==> src/rtl/cond_logic_pipe_if.sv <==
// Execute-stage condition bus: instruction controls in, qualified writes and status out.
// SD_W is derived from NUM_SAVE so both ends of the bus agree on the stack-depth width.
interface cond_logic_pipe_if #(
   parameter int CNT_W    = 16,
   parameter int NUM_SAVE = 2
);
   localparam int SD_W = $clog2(NUM_SAVE + 1);

   logic             Stall;
   logic             Flush;
   logic             PCS;
   logic             RegW;
   logic             NoWrite;
   logic             MemW;
   logic [1:0]       FlagW;
   logic [3:0]       Cond;
   logic [3:0]       ALUFlags;
   logic             FlagSave;
   logic             FlagRestore;
   logic             PCSrc;
   logic             RegWrite;
   logic             MemWrite;
   logic             CondEx;
   logic [3:0]       Flags;
   logic             CarryIn;
   logic [SD_W-1:0]  SaveDepth;
   logic             StackErr;
   logic [CNT_W-1:0] RetireCnt;
   logic [CNT_W-1:0] SquashCnt;

   modport master (
      output Stall, Flush, PCS, RegW, NoWrite, MemW, FlagW, Cond, ALUFlags,
             FlagSave, FlagRestore,
      input  PCSrc, RegWrite, MemWrite, CondEx, Flags, CarryIn, SaveDepth,
             StackErr, RetireCnt, SquashCnt
   );

   modport slave (
      input  Stall, Flush, PCS, RegW, NoWrite, MemW, FlagW, Cond, ALUFlags,
             FlagSave, FlagRestore,
      output PCSrc, RegWrite, MemWrite, CondEx, Flags, CarryIn, SaveDepth,
             StackErr, RetireCnt, SquashCnt
   );
endinterface

==> src/rtl/cond_logic_pipe.sv <==
// ARM EX-stage condition unit: NZCV register, condition decode, flag save stack, perf counters.
// Qualified outputs are combinational (zero latency); state updates on CLK; Stall freezes all state.
module cond_logic_pipe #(
   parameter int CNT_W    = 16,
   parameter int NUM_SAVE = 2
) (
   input  logic              CLK,
   input  logic              RESETn,
   cond_logic_pipe_if.slave  bus
);
   localparam int SD_W  = $clog2(NUM_SAVE + 1);
   localparam int SLOTS = 1 << SD_W;
   localparam logic [SD_W-1:0] FULL = SD_W'(NUM_SAVE);
   localparam logic [SD_W-1:0] ONE  = SD_W'(1);

   logic [3:0]       flags_q, flags_d;
   logic [SD_W-1:0]  depth_q;
   logic             err_q;
   logic [CNT_W-1:0] ret_q, sq_q;
   logic [3:0]       stack_q [SLOTS];

   logic cond_ex, valid, ex;
   logic n, z, c, v;
   logic save_ok, rest_ok, err_set, full, empty;
   logic [SD_W-1:0] top_idx;

   assign n = flags_q[3];
   assign z = flags_q[2];
   assign c = flags_q[1];
   assign v = flags_q[0];

   always_comb begin
      cond_ex = 1'b0;
      case (bus.Cond)
         4'b0000: cond_ex = z;
         4'b0001: cond_ex = ~z;
         4'b0010: cond_ex = c;
         4'b0011: cond_ex = ~c;
         4'b0100: cond_ex = n;
         4'b0101: cond_ex = ~n;
         4'b0110: cond_ex = v;
         4'b0111: cond_ex = ~v;
         4'b1000: cond_ex = c & ~z;
         4'b1001: cond_ex = ~c | z;
         4'b1010: cond_ex = (n == v);
         4'b1011: cond_ex = (n != v);
         4'b1100: cond_ex = ~z & (n == v);
         4'b1101: cond_ex = z | (n != v);
         4'b1110: cond_ex = 1'b1;
         default: cond_ex = 1'b0;
      endcase
   end

   assign valid = ~bus.Stall & ~bus.Flush;
   assign ex    = cond_ex & valid;

   assign bus.CondEx    = cond_ex;
   assign bus.PCSrc     = bus.PCS & ex;
   assign bus.RegWrite  = bus.RegW & ~bus.NoWrite & ex;
   assign bus.MemWrite  = bus.MemW & ex;
   assign bus.Flags     = flags_q;
   assign bus.CarryIn   = flags_q[1];
   assign bus.SaveDepth = depth_q;
   assign bus.StackErr  = err_q;
   assign bus.RetireCnt = ret_q;
   assign bus.SquashCnt = sq_q;

   // Flush does not block stack ops; simultaneous save+restore is treated as misuse.
   assign full    = (depth_q == FULL);
   assign empty   = (depth_q == '0);
   assign top_idx = depth_q - ONE;
   assign save_ok = ~bus.Stall & bus.FlagSave & ~bus.FlagRestore & ~full;
   assign rest_ok = ~bus.Stall & bus.FlagRestore & ~bus.FlagSave & ~empty;
   assign err_set = ~bus.Stall & ((bus.FlagSave & bus.FlagRestore) |
                                  (bus.FlagSave & full) |
                                  (bus.FlagRestore & empty));

   always_comb begin
      flags_d = flags_q;
      if (ex) begin
         if (bus.FlagW[1]) flags_d[3:2] = bus.ALUFlags[3:2];
         if (bus.FlagW[0]) flags_d[1:0] = bus.ALUFlags[1:0];
      end
      if (rest_ok) flags_d = stack_q[top_idx];
   end

   always_ff @(posedge CLK or negedge RESETn) begin
      if (!RESETn) begin
         flags_q <= 4'b0000;
         depth_q <= '0;
         err_q   <= 1'b0;
         ret_q   <= '0;
         sq_q    <= '0;
      end else begin
         flags_q <= flags_d;
         if (save_ok)      depth_q <= depth_q + ONE;
         else if (rest_ok) depth_q <= depth_q - ONE;
         if (err_set)      err_q   <= 1'b1;
         if (valid) begin
            if (cond_ex && ret_q != '1)      ret_q <= ret_q + CNT_W'(1);
            else if (!cond_ex && sq_q != '1) sq_q  <= sq_q + CNT_W'(1);
         end
      end
   end

   // Stack contents need no reset; depth alone defines which entries are live.
   always_ff @(posedge CLK) begin
      if (save_ok) stack_q[depth_q] <= flags_q;
   end
endmodule

==> src/flat_wrapper.sv <==
// flat-port wrapper written by rule: the top's interface ports become plain ports
module cond_logic_pipe_flat 
#(
   parameter int CNT_W    = 16,
   parameter int NUM_SAVE = 2
)
  (CLK, RESETn, bus_Stall, bus_Flush, bus_PCS, bus_RegW, bus_NoWrite, bus_MemW, bus_FlagW, bus_Cond, bus_ALUFlags, bus_FlagSave, bus_FlagRestore, bus_PCSrc, bus_RegWrite, bus_MemWrite, bus_CondEx, bus_Flags, bus_CarryIn, bus_SaveDepth, bus_StackErr, bus_RetireCnt, bus_SquashCnt);
  cond_logic_pipe_if #(.CNT_W(CNT_W), .NUM_SAVE(NUM_SAVE)) bus_i ();
  input  logic CLK;
  input  logic RESETn;
  input wire logic [$bits(bus_i.Stall)-1:0] bus_Stall;
  input wire logic [$bits(bus_i.Flush)-1:0] bus_Flush;
  input wire logic [$bits(bus_i.PCS)-1:0] bus_PCS;
  input wire logic [$bits(bus_i.RegW)-1:0] bus_RegW;
  input wire logic [$bits(bus_i.NoWrite)-1:0] bus_NoWrite;
  input wire logic [$bits(bus_i.MemW)-1:0] bus_MemW;
  input wire logic [$bits(bus_i.FlagW)-1:0] bus_FlagW;
  input wire logic [$bits(bus_i.Cond)-1:0] bus_Cond;
  input wire logic [$bits(bus_i.ALUFlags)-1:0] bus_ALUFlags;
  input wire logic [$bits(bus_i.FlagSave)-1:0] bus_FlagSave;
  input wire logic [$bits(bus_i.FlagRestore)-1:0] bus_FlagRestore;
  output wire logic [$bits(bus_i.PCSrc)-1:0] bus_PCSrc;
  output wire logic [$bits(bus_i.RegWrite)-1:0] bus_RegWrite;
  output wire logic [$bits(bus_i.MemWrite)-1:0] bus_MemWrite;
  output wire logic [$bits(bus_i.CondEx)-1:0] bus_CondEx;
  output wire logic [$bits(bus_i.Flags)-1:0] bus_Flags;
  output wire logic [$bits(bus_i.CarryIn)-1:0] bus_CarryIn;
  output wire logic [$bits(bus_i.SaveDepth)-1:0] bus_SaveDepth;
  output wire logic [$bits(bus_i.StackErr)-1:0] bus_StackErr;
  output wire logic [$bits(bus_i.RetireCnt)-1:0] bus_RetireCnt;
  output wire logic [$bits(bus_i.SquashCnt)-1:0] bus_SquashCnt;
  assign bus_i.Stall = bus_Stall;
  assign bus_i.Flush = bus_Flush;
  assign bus_i.PCS = bus_PCS;
  assign bus_i.RegW = bus_RegW;
  assign bus_i.NoWrite = bus_NoWrite;
  assign bus_i.MemW = bus_MemW;
  assign bus_i.FlagW = bus_FlagW;
  assign bus_i.Cond = bus_Cond;
  assign bus_i.ALUFlags = bus_ALUFlags;
  assign bus_i.FlagSave = bus_FlagSave;
  assign bus_i.FlagRestore = bus_FlagRestore;
  assign bus_PCSrc = bus_i.PCSrc;
  assign bus_RegWrite = bus_i.RegWrite;
  assign bus_MemWrite = bus_i.MemWrite;
  assign bus_CondEx = bus_i.CondEx;
  assign bus_Flags = bus_i.Flags;
  assign bus_CarryIn = bus_i.CarryIn;
  assign bus_SaveDepth = bus_i.SaveDepth;
  assign bus_StackErr = bus_i.StackErr;
  assign bus_RetireCnt = bus_i.RetireCnt;
  assign bus_SquashCnt = bus_i.SquashCnt;
  cond_logic_pipe #(.CNT_W(CNT_W), .NUM_SAVE(NUM_SAVE)) u_core (.CLK(CLK), .RESETn(RESETn), .bus(bus_i));
endmodule
==> config.mk <==
export PLATFORM = ihp-sg13g2
export DESIGN_NAME = cond_logic_pipe_flat
export DESIGN_NICKNAME = d
export VERILOG_FILES = /design/src/rtl/cond_logic_pipe_if.sv /design/src/rtl/cond_logic_pipe.sv /design/src/flat_wrapper.sv
export SDC_FILE = /design/constraint.sdc
export NUM_CORES = 1
export LEC_CHECK = 0
export BUFFER_PORTS_ARGS = -buffer_cell sg13g2_buf_2
export CORE_ASPECT_RATIO = 0.8
export CORE_MARGIN = 18
export CORE_UTILIZATION = 55
export CTS_CLUSTER_SIZE = 5
export DETAILED_ROUTE_END_ITERATION = 10
export GPL_TIMING_DRIVEN = 0
export PLACE_DENSITY = 0.84
export SETUP_SLACK_MARGIN = 0.02
export SLEW_MARGIN = 20
export SYNTH_ARGS = -nofsm -noshare
export SYNTH_HDL_FRONTEND = slang
export SYNTH_SLANG_ARGS = --single-unit
==> constraint.sdc <==
create_clock -name CLK -period 4.6 [get_ports CLK]
set_input_delay 0.92 -clock CLK [delete_from_list [all_inputs] [get_ports CLK]]
set_output_delay 0.92 -clock CLK [all_outputs]
set_load 0.01 [all_outputs]
==> ihp-sg13g2_excerpts/config.mk <==
# From ihp-sg13g2/config.mk (excerpt)
# A value set with ?= is a default, which the design's own settings replace.
export DONT_USE_CELLS += \
sg13g2_lgcp_1 \
sg13g2_sighold \
sg13g2_slgcp_1 \
sg13g2_dfrbp_2
export MIN_ROUTING_LAYER    ?= Metal2
export MAX_ROUTING_LAYER    ?= Metal5
==> ihp-sg13g2_excerpts/tech.lef <==
# From ihp-sg13g2/lef/sg13g2_tech.lef (excerpt)
LAYER Metal2
  TYPE ROUTING ;
  DIRECTION VERTICAL ;
  PITCH 0.48 ;
  WIDTH 0.20 ;
END Metal2
LAYER Metal3
  TYPE ROUTING ;
  DIRECTION HORIZONTAL ;
  PITCH 0.42 ;
  WIDTH 0.20 ;
END Metal3
LAYER Metal4
  TYPE ROUTING ;
  DIRECTION VERTICAL ;
  PITCH 0.48 ;
  WIDTH 0.20 ;
END Metal4
LAYER Metal5
  TYPE ROUTING ;
  DIRECTION HORIZONTAL ;
  PITCH 0.42 ;
  WIDTH 0.20 ;
END Metal5
# From ihp-sg13g2/lef/sg13g2_stdcell.lef (excerpt)
SITE CoreSite
  CLASS CORE ;
  SIZE 0.48 BY 3.78 ;
END CoreSite
==> ihp-sg13g2_excerpts/setRC.tcl <==
# From ihp-sg13g2/setRC.tcl (excerpt)
# Resistance in kohm and capacitance in pF, per um of wire. Final timing uses extracted values instead.
set_layer_rc -layer Metal2 -resistance 2.53519E-03 -capacitance 1.69121E-04
set_layer_rc -layer Metal3 -resistance 1.54329E-03 -capacitance 1.82832E-04
set_layer_rc -layer Metal4 -resistance 6.31424E-04 -capacitance 1.66454E-04
set_layer_rc -layer Metal5 -resistance 6.84051E-04 -capacitance 8.57431E-05
set_wire_rc -signal -resistance 2.07259E-03 -capacitance 1.73072E-04
set_wire_rc -clock -resistance 2.48603E-03 -capacitance 1.44812E-04
==> ihp-sg13g2_excerpts/cells.lib <==
/* An excerpt, not the whole library; the values are those that the flow read. Cells: for some kinds
   of gate, the type with the most instances after synthesis of the first run. It also covers part
   of the worst setup path after synthesis of the first run. Delay tables are given for some arcs of
   that path. Where several tables fit an arc's edges, the slowest sets its delay; tables that set
   no delay on this path are left out. Further tables are examples, with their first few index
   points only. Other cells, attributes and tables are omitted. */
/* ihp-sg13g2/lib/sg13g2_stdcell_typ_1p20V_25C.lib */
library (sg13g2_stdcell_typ_1p20V_25C) {
  delay_model : table_lookup;
  capacitive_load_unit (1,pf);
  leakage_power_unit : "1pW";
  time_unit : "1ns";
  voltage_unit : "1V";
  nom_temperature : 25;
  nom_voltage : 1.2;
  operating_conditions (sg13g2_stdcell_typ_1p20V_25C) {
    process : 1;
    temperature : 25;
    voltage : 1.2;
  }
  lu_table_template (TIMING_DELAY_7x7ds1) {
    variable_1 : input_net_transition;
    variable_2 : total_output_net_capacitance;
  }
  power_lut_template (passive_POWER_7x1ds1) {
    variable_1 : input_transition_time;
  }
  cell (sg13g2_and4_1) {
    area : 14.5152;
    pin (X) {
      direction : "output";
      function : "(A*B*C*D)";
      timing () {
        related_pin : "D";
        timing_sense : positive_unate;
        timing_type : combinational;
        cell_rise (TIMING_DELAY_7x7ds1) {
          index_1 ("0.0186, 0.0966, 0.174, 0.3294, 0.6408, 1.263, 2.5074");
          index_2 ("0.001, 0.0234, 0.039, 0.0648, 0.108, 0.18, 0.3");
          values ( \
            "0.139669, 0.222515, 0.268042, 0.340424, 0.460277, 0.659686, 0.992166", \
            "0.167619, 0.250848, 0.296248, 0.368772, 0.488779, 0.688332, 1.02136", \
            "0.188147, 0.272422, 0.317811, 0.390374, 0.51056, 0.710065, 1.04319", \
            "0.219707, 0.306693, 0.352879, 0.425586, 0.545731, 0.74549, 1.07782", \
            "0.266848, 0.358678, 0.406037, 0.478739, 0.599117, 0.799065, 1.13135", \
            "0.328531, 0.433812, 0.482444, 0.556144, 0.67682, 0.876498, 1.209", \
            "0.406744, 0.535035, 0.590055, 0.667628, 0.790693, 0.991839, 1.32368" \
          );
        }
      }
    }
    pin (A) {
      direction : "input";
      capacitance : 0.00236977;
    }
    pin (B) {
      direction : "input";
      capacitance : 0.00249579;
    }
    pin (C) {
      direction : "input";
      capacitance : 0.00249119;
    }
    pin (D) {
      direction : "input";
      capacitance : 0.00249915;
    }
  }
  cell (sg13g2_dfrbpq_1) {
    area : 48.9888;
    cell_leakage_power : 510.516;
    pin (Q) {
      direction : "output";
      function : "IQ";
    }
    pin (CLK) {
      direction : "input";
      capacitance : 0.00276968;
      internal_power () {
        rise_power (passive_POWER_7x1ds1) {
          index_1 ("0.0186, 0.0966");
          values ( \
            "0.0110468, 0.0106605" \
          );
        }
      }
    }
    pin (D) {
      direction : "input";
      capacitance : 0.00141962;
    }
    pin (RESET_B) {
      direction : "input";
      capacitance : 0.00508666;
    }
    ff (IQ,IQN) {
      clear : "RESET_B'";
      clocked_on : "CLK";
      next_state : "D";
    }
  }
  cell (sg13g2_inv_1) {
    area : 5.4432;
    cell_leakage_power : 63.0032;
    pin (Y) {
      direction : "output";
      function : "!(A)";
    }
    pin (A) {
      direction : "input";
      capacitance : 0.00286745;
    }
  }
  cell (sg13g2_nand2_1) {
    area : 7.2576;
    cell_leakage_power : 81.2456;
    pin (Y) {
      direction : "output";
      function : "!(A*B)";
    }
    pin (A) {
      direction : "input";
      capacitance : 0.00288593;
    }
    pin (B) {
      direction : "input";
      capacitance : 0.00297812;
    }
  }
  cell (sg13g2_nor2_1) {
    area : 7.2576;
    cell_leakage_power : 82.9235;
    pin (Y) {
      direction : "output";
      function : "!(A+B)";
    }
    pin (A) {
      direction : "input";
      capacitance : 0.00304068;
    }
    pin (B) {
      direction : "input";
      capacitance : 0.00291906;
    }
  }
  cell (sg13g2_xor2_1) {
    area : 14.5152;
    pin (X) {
      direction : "output";
      function : "(A^B)";
      timing () {
        related_pin : "B";
        timing_sense : positive_unate;
        timing_type : combinational;
        when : "!A";
        cell_fall (TIMING_DELAY_7x7ds1) {
          index_1 ("0.0186, 0.0966, 0.174, 0.3294, 0.6408, 1.263, 2.5074");
          index_2 ("0.001, 0.0234, 0.039, 0.0648, 0.108, 0.18, 0.3");
          values ( \
            "0.0809645, 0.141876, 0.177067, 0.234528, 0.330408, 0.490294, 0.756544", \
            "0.112178, 0.174534, 0.210026, 0.267472, 0.363279, 0.522967, 0.78912", \
            "0.133433, 0.197358, 0.233275, 0.290774, 0.386687, 0.546587, 0.812502", \
            "0.163567, 0.230612, 0.266597, 0.324382, 0.420676, 0.5805, 0.846538", \
            "0.203263, 0.277128, 0.313833, 0.37142, 0.467291, 0.6271, 0.893498", \
            "0.253888, 0.337879, 0.376417, 0.43392, 0.530161, 0.689753, 0.955462", \
            "0.313236, 0.417072, 0.460775, 0.52154, 0.618794, 0.779204, 1.04564" \
          );
        }
      }
    }
    pin (A) {
      direction : "input";
      capacitance : 0.00574527;
    }
    pin (B) {
      direction : "input";
      capacitance : 0.00513561;
    }
  }
}
# --- Word-level counts from Yosys, hierarchy flattened ---
# Memories as Yosys holds them, arrays and structs flattened.
# Cells that the tools add are included.
classes:
  n_addsub: 4
  eq_ne: 19
  n_mux: 9
  bitwise_logic: 34
  reduce_logical: 13
ops:
  columns: ["cell", "n"]
  rows:
  - ["$add 16x1->16 const B", 2]
  - ["$ne 16x16->1 const B", 2]
  - ["$eq 4x4->1 const B", 7]
  - ["$and 1x1->1", 18]
  - ["$eq 4x3->1 const B", 4]
  - ["$pmux 1 s15", 1]
  - ["$not 1->1", 12]
  - ["$eq 4x2->1 const B", 2]
  - ["$mux 2", 4]
  - ["$mux 4", 2]
  - ["$reduce_bool 2->1", 4]
  - ["$reduce_and 2->1", 3]
  - ["$eq 4x1->1 const B", 1]
  - ["$logic_not 4->1", 1]
  - ["$or 1x1->1", 4]
  - ["$reduce_and 3->1", 1]
  - ["$add 2x1->2 const B", 1]
  - ["$eq 2x2->1 const B", 1]
  - ["$logic_and 1x1->1", 2]
  - ["$logic_not 2->1", 1]
  - ["$mux 1", 2]
  - ["$sub 2x1->2 const B", 1]
  - ["$eq 1x1->1", 1]
  - ["$logic_not 1->1", 1]
  - ["$ne 1x1->1", 1]
totals:
  ff_bits: 39
  mem_bits_rw: 16
  input_bits: 20
  out_inout_bits: 44
  word_cells: 86
  n_memories: 1
memory_table:
  columns: ["memory", "depth", "width", "read_ports", "rd_ports_with_merged_regs", "write_ports", "line", "rtl"]
  rows:
  - ["u_core.stack_q", 4, 4, 1, 0, 1, "cond_logic_pipe.sv:20", "logic [3:0] stack_q [SLOTS];"]

# --- Depth between registers and ports, before layout ---
# Gate-level depths: netlist of the first run.
depth:
  ltp_word: 6
  ltp_mapped: 8
  ltp_nobuf: 7

# --- Least setup slack after synthesis of the first run ---
# Ideal clock, no wire load.
synth_path:
  kind: "input-to-output"
  start: "in bus_Cond[1]"
  end: "out bus_MemWrite"
  arrival_ns: 1.781
  required_time_ns: 3.680
  setup_slack_ns: 1.899
  stages: 6
  path_buffers: 0
  cell_sequence: "mux2_1 xor2_1 a221oi_1 and4_1 nor2_1 and2_1"
synth_between:
  elab_chain_cells: 4
  elab_cells_between_ends: 18
  cone_classes: "14 x eq/ne; 1 x mux; 2 x bitwise; 1 x reduce/logical"
synth_lines:
  columns: ["item", "line", "rtl"]
  rows:
  - ["start, declared", "flat_wrapper.sv:18", "input wire logic [$bits(bus_i.Cond)-1:0] bus_Cond;"]
  - ["$eq 4x4->1 (tied with other cells)", "cond_logic_pipe.sv:34", "case (bus.Cond)"]
  - ["$pmux 1 s15 *", "cond_logic_pipe.sv:34", null]
  - ["$and 1x1->1 *", "cond_logic_pipe.sv:55", "assign ex = cond_ex & valid;"]
  - ["$and 1x1->1 *", "cond_logic_pipe.sv:60", "assign bus.MemWrite = bus.MemW & ex;"]
  - ["end, declared", "flat_wrapper.sv:24", "output wire logic [$bits(bus_i.MemWrite)-1:0] bus_MemWrite;"]
# Mark *: on every way between the ends. The rest lies on a longest branch, timed or not.

# --- Worst setup path in the final report of the first run ---
layout_path:
  start: "in bus_Cond[1]"
  end: "out bus_PCSrc"
layout_between:
  elab_chain_cells: 4
  elab_cells_between_ends: 18
  cone_classes: "14 x eq/ne; 1 x mux; 2 x bitwise; 1 x reduce/logical"
layout_lines:
  columns: ["item", "line", "rtl"]
  rows:
  - ["$eq 4x4->1 (tied with other cells)", "cond_logic_pipe.sv:34", null]
  - ["$pmux 1 s15 *", "cond_logic_pipe.sv:34", null]
  - ["$and 1x1->1 *", "cond_logic_pipe.sv:55", null]
  - ["$and 1x1->1 *", "cond_logic_pipe.sv:58", "assign bus.PCSrc = bus.PCS & ex;"]
  - ["end, declared", "flat_wrapper.sv:22", "output wire logic [$bits(bus_i.PCSrc)-1:0] bus_PCSrc;"]
# Marked as above.

# --- Use of the excerpt's cells after synthesis of the first run ---
synth_cell_usage:
  columns: ["cell", "n", "area_um2"]
  rows:
  - ["dfrbpq_1", 47, 2302.5]
  - ["inv_1", 22, 119.8]
  - ["nand2_1", 21, 152.4]
  - ["nor2_1", 17, 123.4]
  - ["xor2_1", 15, 217.7]
  - ["and4_1", 6, 87.1]
  - ["other types (25)", 123, 1416.9]
  - ["all cells", 251, 4419.7]

# --- Worst setup path after synthesis of the first run, arc by arc ---
# Ideal clock, no wire load.
synth_launch:
  kind: "input-to-output"
  port_arrival_ns: 0.9200
synth_path_arcs:
  columns: ["cell", "pins", "edge_in_out", "input_transition_ns", "load_cap_pF", "cell_delay_ns"]
  rows:
  - ["mux2_1", "S->X", "rise->fall", 0.0000, 0.0079, 0.1510]
  - ["xor2_1", "B->X", "fall->fall", 0.0503, 0.0030, 0.0990]
  - ["a221oi_1", "A2->Y", "fall->rise", 0.0519, 0.0058, 0.1749]
  - ["and4_1", "D->X", "rise->rise", 0.1432, 0.0150, 0.2324]
  - ["nor2_1", "A->Y", "rise->fall", 0.0850, 0.0164, 0.0948]
  - ["and2_1", "B->X", "fall->fall", 0.0713, 0.0100, 0.1088]
synth_capture:
  arrival_ns: 1.7808
  required_time_ns: 3.6800
  setup_slack_ns: 1.8992

==> flow_summary.json, run 1 <==
{
  "routabilityCongestion": 0.5432,
  "total_track_usage": 0.07311,
  "synth-seq-area-share": 0.5210,
  "clock_tree.buffer_depth": 2,
  "multi_input_area_sq_mm": 0.001936,
  "worst_setup_path_end_kind": "output port",
  "path_class": "primary input to output port",
  "clockPowerShare": 0.132,
  "crit_top_cell": "sg13g2_buf_2",
  "highest_clock_rate_mhz": 322.5,
  "combinationalPowerShare": 0.221,
  "post_route_cells_drive_above_1_share": 0.2206,
  "drc": 0,
  "synth.avg_cell_area_sq_um": 17.61,
  "tritoncts.num_buffers": 9,
  "max_fanout_violation_count": 0,
  "yosysUniqueCellTypes": 31,
  "fp.dieW_um": 136.2,
  "tapcell.inserted": 0,
  "final-max-slew-violation-count": 0,
  "floorplan.core_area_sq_mm": 0.007548,
  "grt_antenna_before_repair": 0,
  "globalRoute.totalOverflow": 0,
  "report.power.total_mw": 1.163,
  "fin_worst_skew_ns": 0.008002,
  "slowest_delay_ns": 0.31,
  "cts.sink_count": 47,
  "cts.htree.levels": 3,
  "sw_frac_of_total": 0.2378,
  "cts.clk_slew.worst_paths_ns": 0.04,
  "setup_viol": 0,
  "post-route-util": 0.6945,
  "cts_repair_resize_count": 0,
  "initial_core_util": 0.5856,
  "post-route-worst-setup-slack_ns": 1.499,
  "critical_path.top_delay_family": "simple AND/OR/NAND/NOR gates",
  "clock_tree.root_cell": "sg13g2_buf_4",
  "antenna_cells": 0,
  "clk-insertion-delay-late_ns": 0.23,
  "postCtsSetupRepairBufs": 0,
  "detailed_place_hpwl_um": 6470,
  "drt_iter0_drc": 80,
  "cp_slowest_cell": "sg13g2_and4_1",
  "stdcell_area_sq_mm": 0.005242,
  "io_pins": 64,
  "dp_worst_setup_slack_ns": 1.546,
  "power.sequential.fraction": 0.646,
  "cts_hold_buf": 0,
  "startpoint_type": "primary input",
  "worstPathRequired_ns": 3.68,
  "route.detailed.vias_per_inst": 5.824,
  "final_net_count": 361,
  "dpl-instance-area_sq_mm": 0.005106,
  "grt_setup_unrepaired": "false",
  "num_rows": 20,
  "first_global_vias": 2051,
  "setup-tns-final_ns": 0,
  "path_cells": "buf_2 -> mux2_1 -> xor2_1 -> a221oi_1 -> and4_1 -> nor2_1 -> and2_1 -> buf_2",
  "max-slew-margin-rel": 0.7795,
  "average_wire_per_standard_cell_um": 23.97,
  "drtPass1Iterations": 4,
  "grt_max_degree": 9,
  "p_leak_nw": 171.0,
  "worstPathMaxFanout": 6,
  "port_buffers": 62,
  "min-delay-path-class": "register to register",
  "max-vdd-ir-drop_v": 0.003133,
  "ys_seq_elements": 47,
  "report.final.hold_viol_count": 0,
  "fillCellCount": 369,
  "status": "completed",
  "antenna_violating_nets_post_route": 0,
  "final.min_clock_period_ns": 3.101,
  "synthesis.area_sq_mm": 0.004420,
  "final_min_period_over_clock_period": 0.6741,
  "total_of_warnings_raised_by_yosys": 2,
  "r2r_setup_slack_ns": 2.79,
  "path_buf_inv": 2,
  "worst_slew_pin_slew_ns": 0.5529,
  "powerDensity_mw_per_mm2": 222.0,
  "max_cap_violations": 0,
  "grt_first_pass_wirelength_um": 12980,
  "die_area_sq_mm": 0.01583,
  "seq_area_sq_mm": 0.002302,
  "syn2layout_area_growth_pct": 18.60,
  "net_switching_power_of_the_design_uw": 276.6,
  "overall_routed_net_length_um": 8149,
  "die_h_um": 116.2,
  "syn_inst": 251,
  "timing.critical_path.arrival_ns": 2.18,
  "vias": 1980,
  "p_int_uw": 886.6,
  "tritoncts": "done"
}
## layer usage
| layer | share of wire | routed length, um | global-route usage | vias up |
|---|---|---|---|---|
| Metal5 | 0.0018 | 15 | 0 | - |
| Metal2 | 0.53 | 4350 | 0.1777 | 880 |
| Metal1 | - | - | - | 1065 |
| Metal4 | 0.018 | 146 | 0 | 3 |
| Metal3 | 0.45 | 3637 | 0.1200 | 32 |
## cell type report
class | instances | area share
tie cells | 8 | 0.01108
repair buffers | 72 | 0.1211
clock inverters | 1 | 0.001038
flip-flops and latches | 47 | 0.4393
inverters | 22 | 0.02285
multi-input cells | 176 | 0.3693
clock buffers | 9 | 0.02492
plain buffers | 5 | 0.01038
## sequential cells by signal (all words and copies together) (netlist names)
register / count
u_core.bus.SaveDepth: 2
u_core.bus.SquashCnt: 16
u_core.bus.RetireCnt: 16
u_core.stack_q: 8
u_core.bus.Flags: 4
u_core.bus.StackErr: 1
## cells by family (layout without fill, tap and decap cells)
family / after synthesis / in the layout / share of synthesized area
other cells: 1 / 8 / 0.001642
xor+xnor: 31 / 31 / 0.1018
buf+inv: 27 / 109 / 0.03941
flops: 47 / 47 / 0.5210
simple gates: 101 / 101 / 0.2131
compound gates: 31 / 31 / 0.06975
mux: 13 / 13 / 0.05337
## power by group through the flow
stage                     sequential (mW)  clock [mW]  combinational (mW)
after floorplan                     0.756           0               0.140
final                               0.752       0.154               0.258
after global routing                0.763       0.173               0.285
after CTS                           0.752       0.159               0.259
after global placement              0.757           0               0.245
after detailed placement            0.759           0               0.256
## per-stage QoR
stage / cells / hold WS (ns)
after floorplan: 258 / 0.2807
after global placement: 320 / 0.2674
after detailed placement: 330 / 0.2736
after CTS: 340 / 0.2862
after global routing: 340 / 0.3106
final: 340 / 0.2847
## Yosys cell counts
cell type	number	area, sq um
sg13g2_a21o_1	4	50.80
sg13g2_a21oi_1	15	136.1
sg13g2_a221oi_1	1	14.52
sg13g2_a22oi_1	4	43.39
sg13g2_and2_1	4	36.29
sg13g2_and3_1	3	38.10
sg13g2_and4_1	6	87.09
sg13g2_buf_1	3	21.77
sg13g2_buf_2	1	9.072
sg13g2_buf_8	1	23.59
sg13g2_dfrbpq_1	47	2302
sg13g2_inv_1	22	119.8
sg13g2_mux2_1	13	235.9
sg13g2_nand2_1	21	152.4
sg13g2_nand2b_1	9	81.65
sg13g2_nand3_1	7	63.50
sg13g2_nand3b_1	1	12.70
sg13g2_nand4_1	5	54.43
sg13g2_nor2_1	17	123.4
sg13g2_nor2b_1	3	27.22
sg13g2_nor3_1	11	99.79
sg13g2_nor3_2	1	16.33
sg13g2_nor4_1	8	87.09
sg13g2_o21ai_1	7	63.50
sg13g2_or2_1	2	18.14
sg13g2_or3_1	1	12.70
sg13g2_or4_1	1	14.52
sg13g2_or4_2	1	16.33
sg13g2_tiehi	1	7.258
sg13g2_xnor2_1	16	232.2
sg13g2_xor2_1	15	217.7
## tightest hold or removal path: cells and delay by family (launching register included)
family | cells | cell delay [ns]
flip-flops | 1 | 0.18
AO/OA/AOI/OAI | 1 | 0.04
buffers and inverters | 1 | 0.03
## final timing paths
| check | from | endpoint | cells after the start |
|---|---|---|---|
| max in group asynchronous | RESETn | u_core.bus.SquashCnt[10] | 4 |
| min in group asynchronous | RESETn | u_core.bus.RetireCnt[10] | 2 |
| max | bus_Cond[1] | bus_PCSrc | 8 |
| min | u_core.bus.StackErr | u_core.bus.StackErr | 2 |
| max reg2reg | u_core.bus.Flags[0] | u_core.bus.RetireCnt[2] | 9 |
| min reg2reg | u_core.bus.StackErr | u_core.bus.StackErr | 2 |
## placed cells by master, fill, tap and decap left out
master           Yosys  routed
sg13g2_tiehi         1       8
sg13g2_and3_1        3       3
sg13g2_buf_2         1      63
sg13g2_xnor2_1      16      16
sg13g2_a22oi_1       4       4
sg13g2_o21ai_1       7       7
sg13g2_inv_1        22      23
sg13g2_nand3b_1      1       1
sg13g2_mux2_1       13      13
sg13g2_nand2b_1      9       9
sg13g2_buf_4         0       9
sg13g2_dfrbpq_1     47      47
sg13g2_nor2b_1       3       3
sg13g2_nor2_1       17      17
sg13g2_nand4_1       5       5
sg13g2_a21o_1        4       4
sg13g2_or4_2         1       1
sg13g2_buf_8         1       1
sg13g2_or3_1         1       1
sg13g2_and4_1        6       6
sg13g2_buf_1         3      13
sg13g2_or4_1         1       1
sg13g2_nor4_1        8       8
sg13g2_a21oi_1      15      15
sg13g2_or2_1         2       2
sg13g2_nor3_1       11      11
sg13g2_nand2_1      21      21
sg13g2_xor2_1       15      15
sg13g2_nor3_2        1       1
sg13g2_nand3_1       7       7
sg13g2_and2_1        4       4
sg13g2_a221oi_1      1       1
Power figures use the tool's default switching activity.
==> run 2, diff against run 1 <==
- CORE_UTILIZATION: 55 -> 48
- PLACE_DENSITY: 0.84 -> 0.77
- clock period: 4.6 -> 2.7 ns (I/O delays scaled with it)
==> flow_summary.json, run 2 (same netlist as run 1, synthesis figures left out) <==
{
  "drc": 0,
  "metal2_length_um": 4290,
  "final_cell_mix": "63 x sg13g2_buf_2, 47 x sg13g2_dfrbpq_1, 23 x sg13g2_inv_1",
  "finalNonFillerCells": 340,
  "max-vdd-ir-drop_v": 0.003089,
  "placed_cells_incl_taps": 330,
  "timing.critical_path.arrival_ns": 1.75,
  "grt_first_pass_wirelength_um": 12470,
  "tapcell.inserted": 0,
  "startpoint_type": "primary input",
  "worst_setup_path_end_kind": "output port",
  "postCtsSetupRepairBufs": 0,
  "routabilityCongestion": 0.5712,
  "clock_tree.buffer_depth": 2,
  "initial_core_util": 0.4965,
  "status": "completed",
  "num_rows": 22,
  "grt_setup_unrepaired": "false",
  "cts.sink_count": 47,
  "clk-insertion-delay-late_ns": 0.23,
  "overall_routed_net_length_um": 8038,
  "total_track_usage": 0.06474,
  "worstPathMaxFanout": 6,
  "floorplan.core_area_sq_mm": 0.008901,
  "report.final.hold_viol_count": 0,
  "clock_tree.root_cell": "sg13g2_buf_4",
  "route.detailed.vias_per_inst": 5.771,
  "dp_worst_setup_slack_ns": 0.4028,
  "fin_worst_skew_ns": 0.005943,
  "grt_max_degree": 9,
  "stdcell_area_sq_mm": 0.005242,
  "final-max-slew-violation-count": 0,
  "drt_iter0_drc": 86,
  "worstPathRequired_ns": 2.16,
  "cts_hold_buf": 0,
  "post-route-worst-setup-slack_ns": 0.4102,
  "syn2layout_area_growth_pct": 18.60,
  "highest_clock_rate_mhz": 436.7,
  "vias": 1962,
  "antenna_cells": 0,
  "final_min_period_over_clock_period": 0.8481,
  "powerDensity_mw_per_mm2": 376.8,
  "drtPass1Iterations": 4,
  "cts_repair_resize_count": 0,
  "cts.clk_slew.worst_paths_ns": 0.04,
  "post_route_cells_drive_above_1_share": 0.2206,
  "antenna_violating_nets_post_route": 0,
  "post-route-util": 0.5889,
  "metal3_wirelength_um": 3665,
  "max-slew-margin-rel": 0.7817,
  "max_fanout_violation_count": 0,
  "p_leak_nw": 251.3,
  "final_net_count": 361,
  "die_area_sq_mm": 0.01746,
  "fp.dieW_um": 143.3,
  "wl_metal4_um": 82,
  "min-delay-path-class": "register to register",
  "detailed_place_hpwl_um": 6508,
  "die_h_um": 121.8,
  "worst_slew_pin_slew_ns": 0.5474,
  "max_cap_violations": 0,
  "first_global_vias": 2056,
  "dpl-instance-area_sq_mm": 0.005106,
  "cts.htree.levels": 3,
  "io_pins": 64,
  "final.min_clock_period_ns": 2.290,
  "port_buffers": 62,
  "setup-tns-final_ns": 0,
  "setup_viol": 0,
  "tritoncts.num_buffers": 9,
  "tritoncts": "done",
  "average_wire_per_standard_cell_um": 23.64,
  "globalRoute.totalOverflow": 0,
  "grt_antenna_before_repair": 0,
  "path_class": "primary input to output port",
  "final_common_cell": "sg13g2_buf_2"
}
-- run 2: cell counts in the layout (fill, tap and decap cells not counted) --
Identical to the previous run, type by type.
-- run 2: critical path, stage by stage --
cell and delay [ns]:
sg13g2_buf_2 0.09, sg13g2_mux2_1 0.19, sg13g2_xor2_1 0.11, sg13g2_a221oi_1 0.20, sg13g2_and4_1 0.29, sg13g2_nor2_1 0.14, sg13g2_and2_1 0.11, sg13g2_buf_2 0.08
-- run 2: final cells by class --
type	count	area [sq um]
multi-input cells	176	1936
flip-flops and latches	47	2302
repair buffers	72	635.0
clock buffers	9	130.6
clock inverters	1	5.443
plain buffers	5	54.43
fillers	489	3660
inverters	22	119.8
tie cells	8	58.06
-- run 2: worst paths after layout --
kind,startpoint,endpoint,slack [ns],cells past startpoint
setup / recovery,bus_Cond[1],bus_MemWrite,0.41,8
hold / removal,u_core.bus.StackErr,u_core.bus.StackErr,0.28,2
setup reg to reg,u_core.bus.SquashCnt[0],u_core.bus.SquashCnt[11],0.87,9
hold reg to reg,u_core.bus.StackErr,u_core.bus.StackErr,0.28,2
max in group asynchronous,RESETn,u_core.bus.SquashCnt[5],1.47,4
min in group asynchronous,RESETn,u_core.bus.SquashCnt[14],0.71,2
-- run 2: where the power goes --
part	total [mW]	internal, mW	switching (mW)
clock network	0.264	0.123	0.140
logic	0.435	0.218	0.217
registers	1.28	1.17	0.107
-- run 2: per-layer routing --
layer   share of wire  GRT usage  vias up
Metal1              -          -     1069
Metal2           0.53     0.1582      868
Metal5              0          0        -
Metal4          0.010          0        0
Metal3           0.46     0.1069       25
-- run 2: through the flow --
stage	power [mW]	hold WS [ns]
global placement	1.711	0.2701
finish	1.975	0.2841
detailed placement	1.729	0.2802
floorplan	1.527	0.2807
global route	2.085	0.3083
CTS	1.992	0.2921
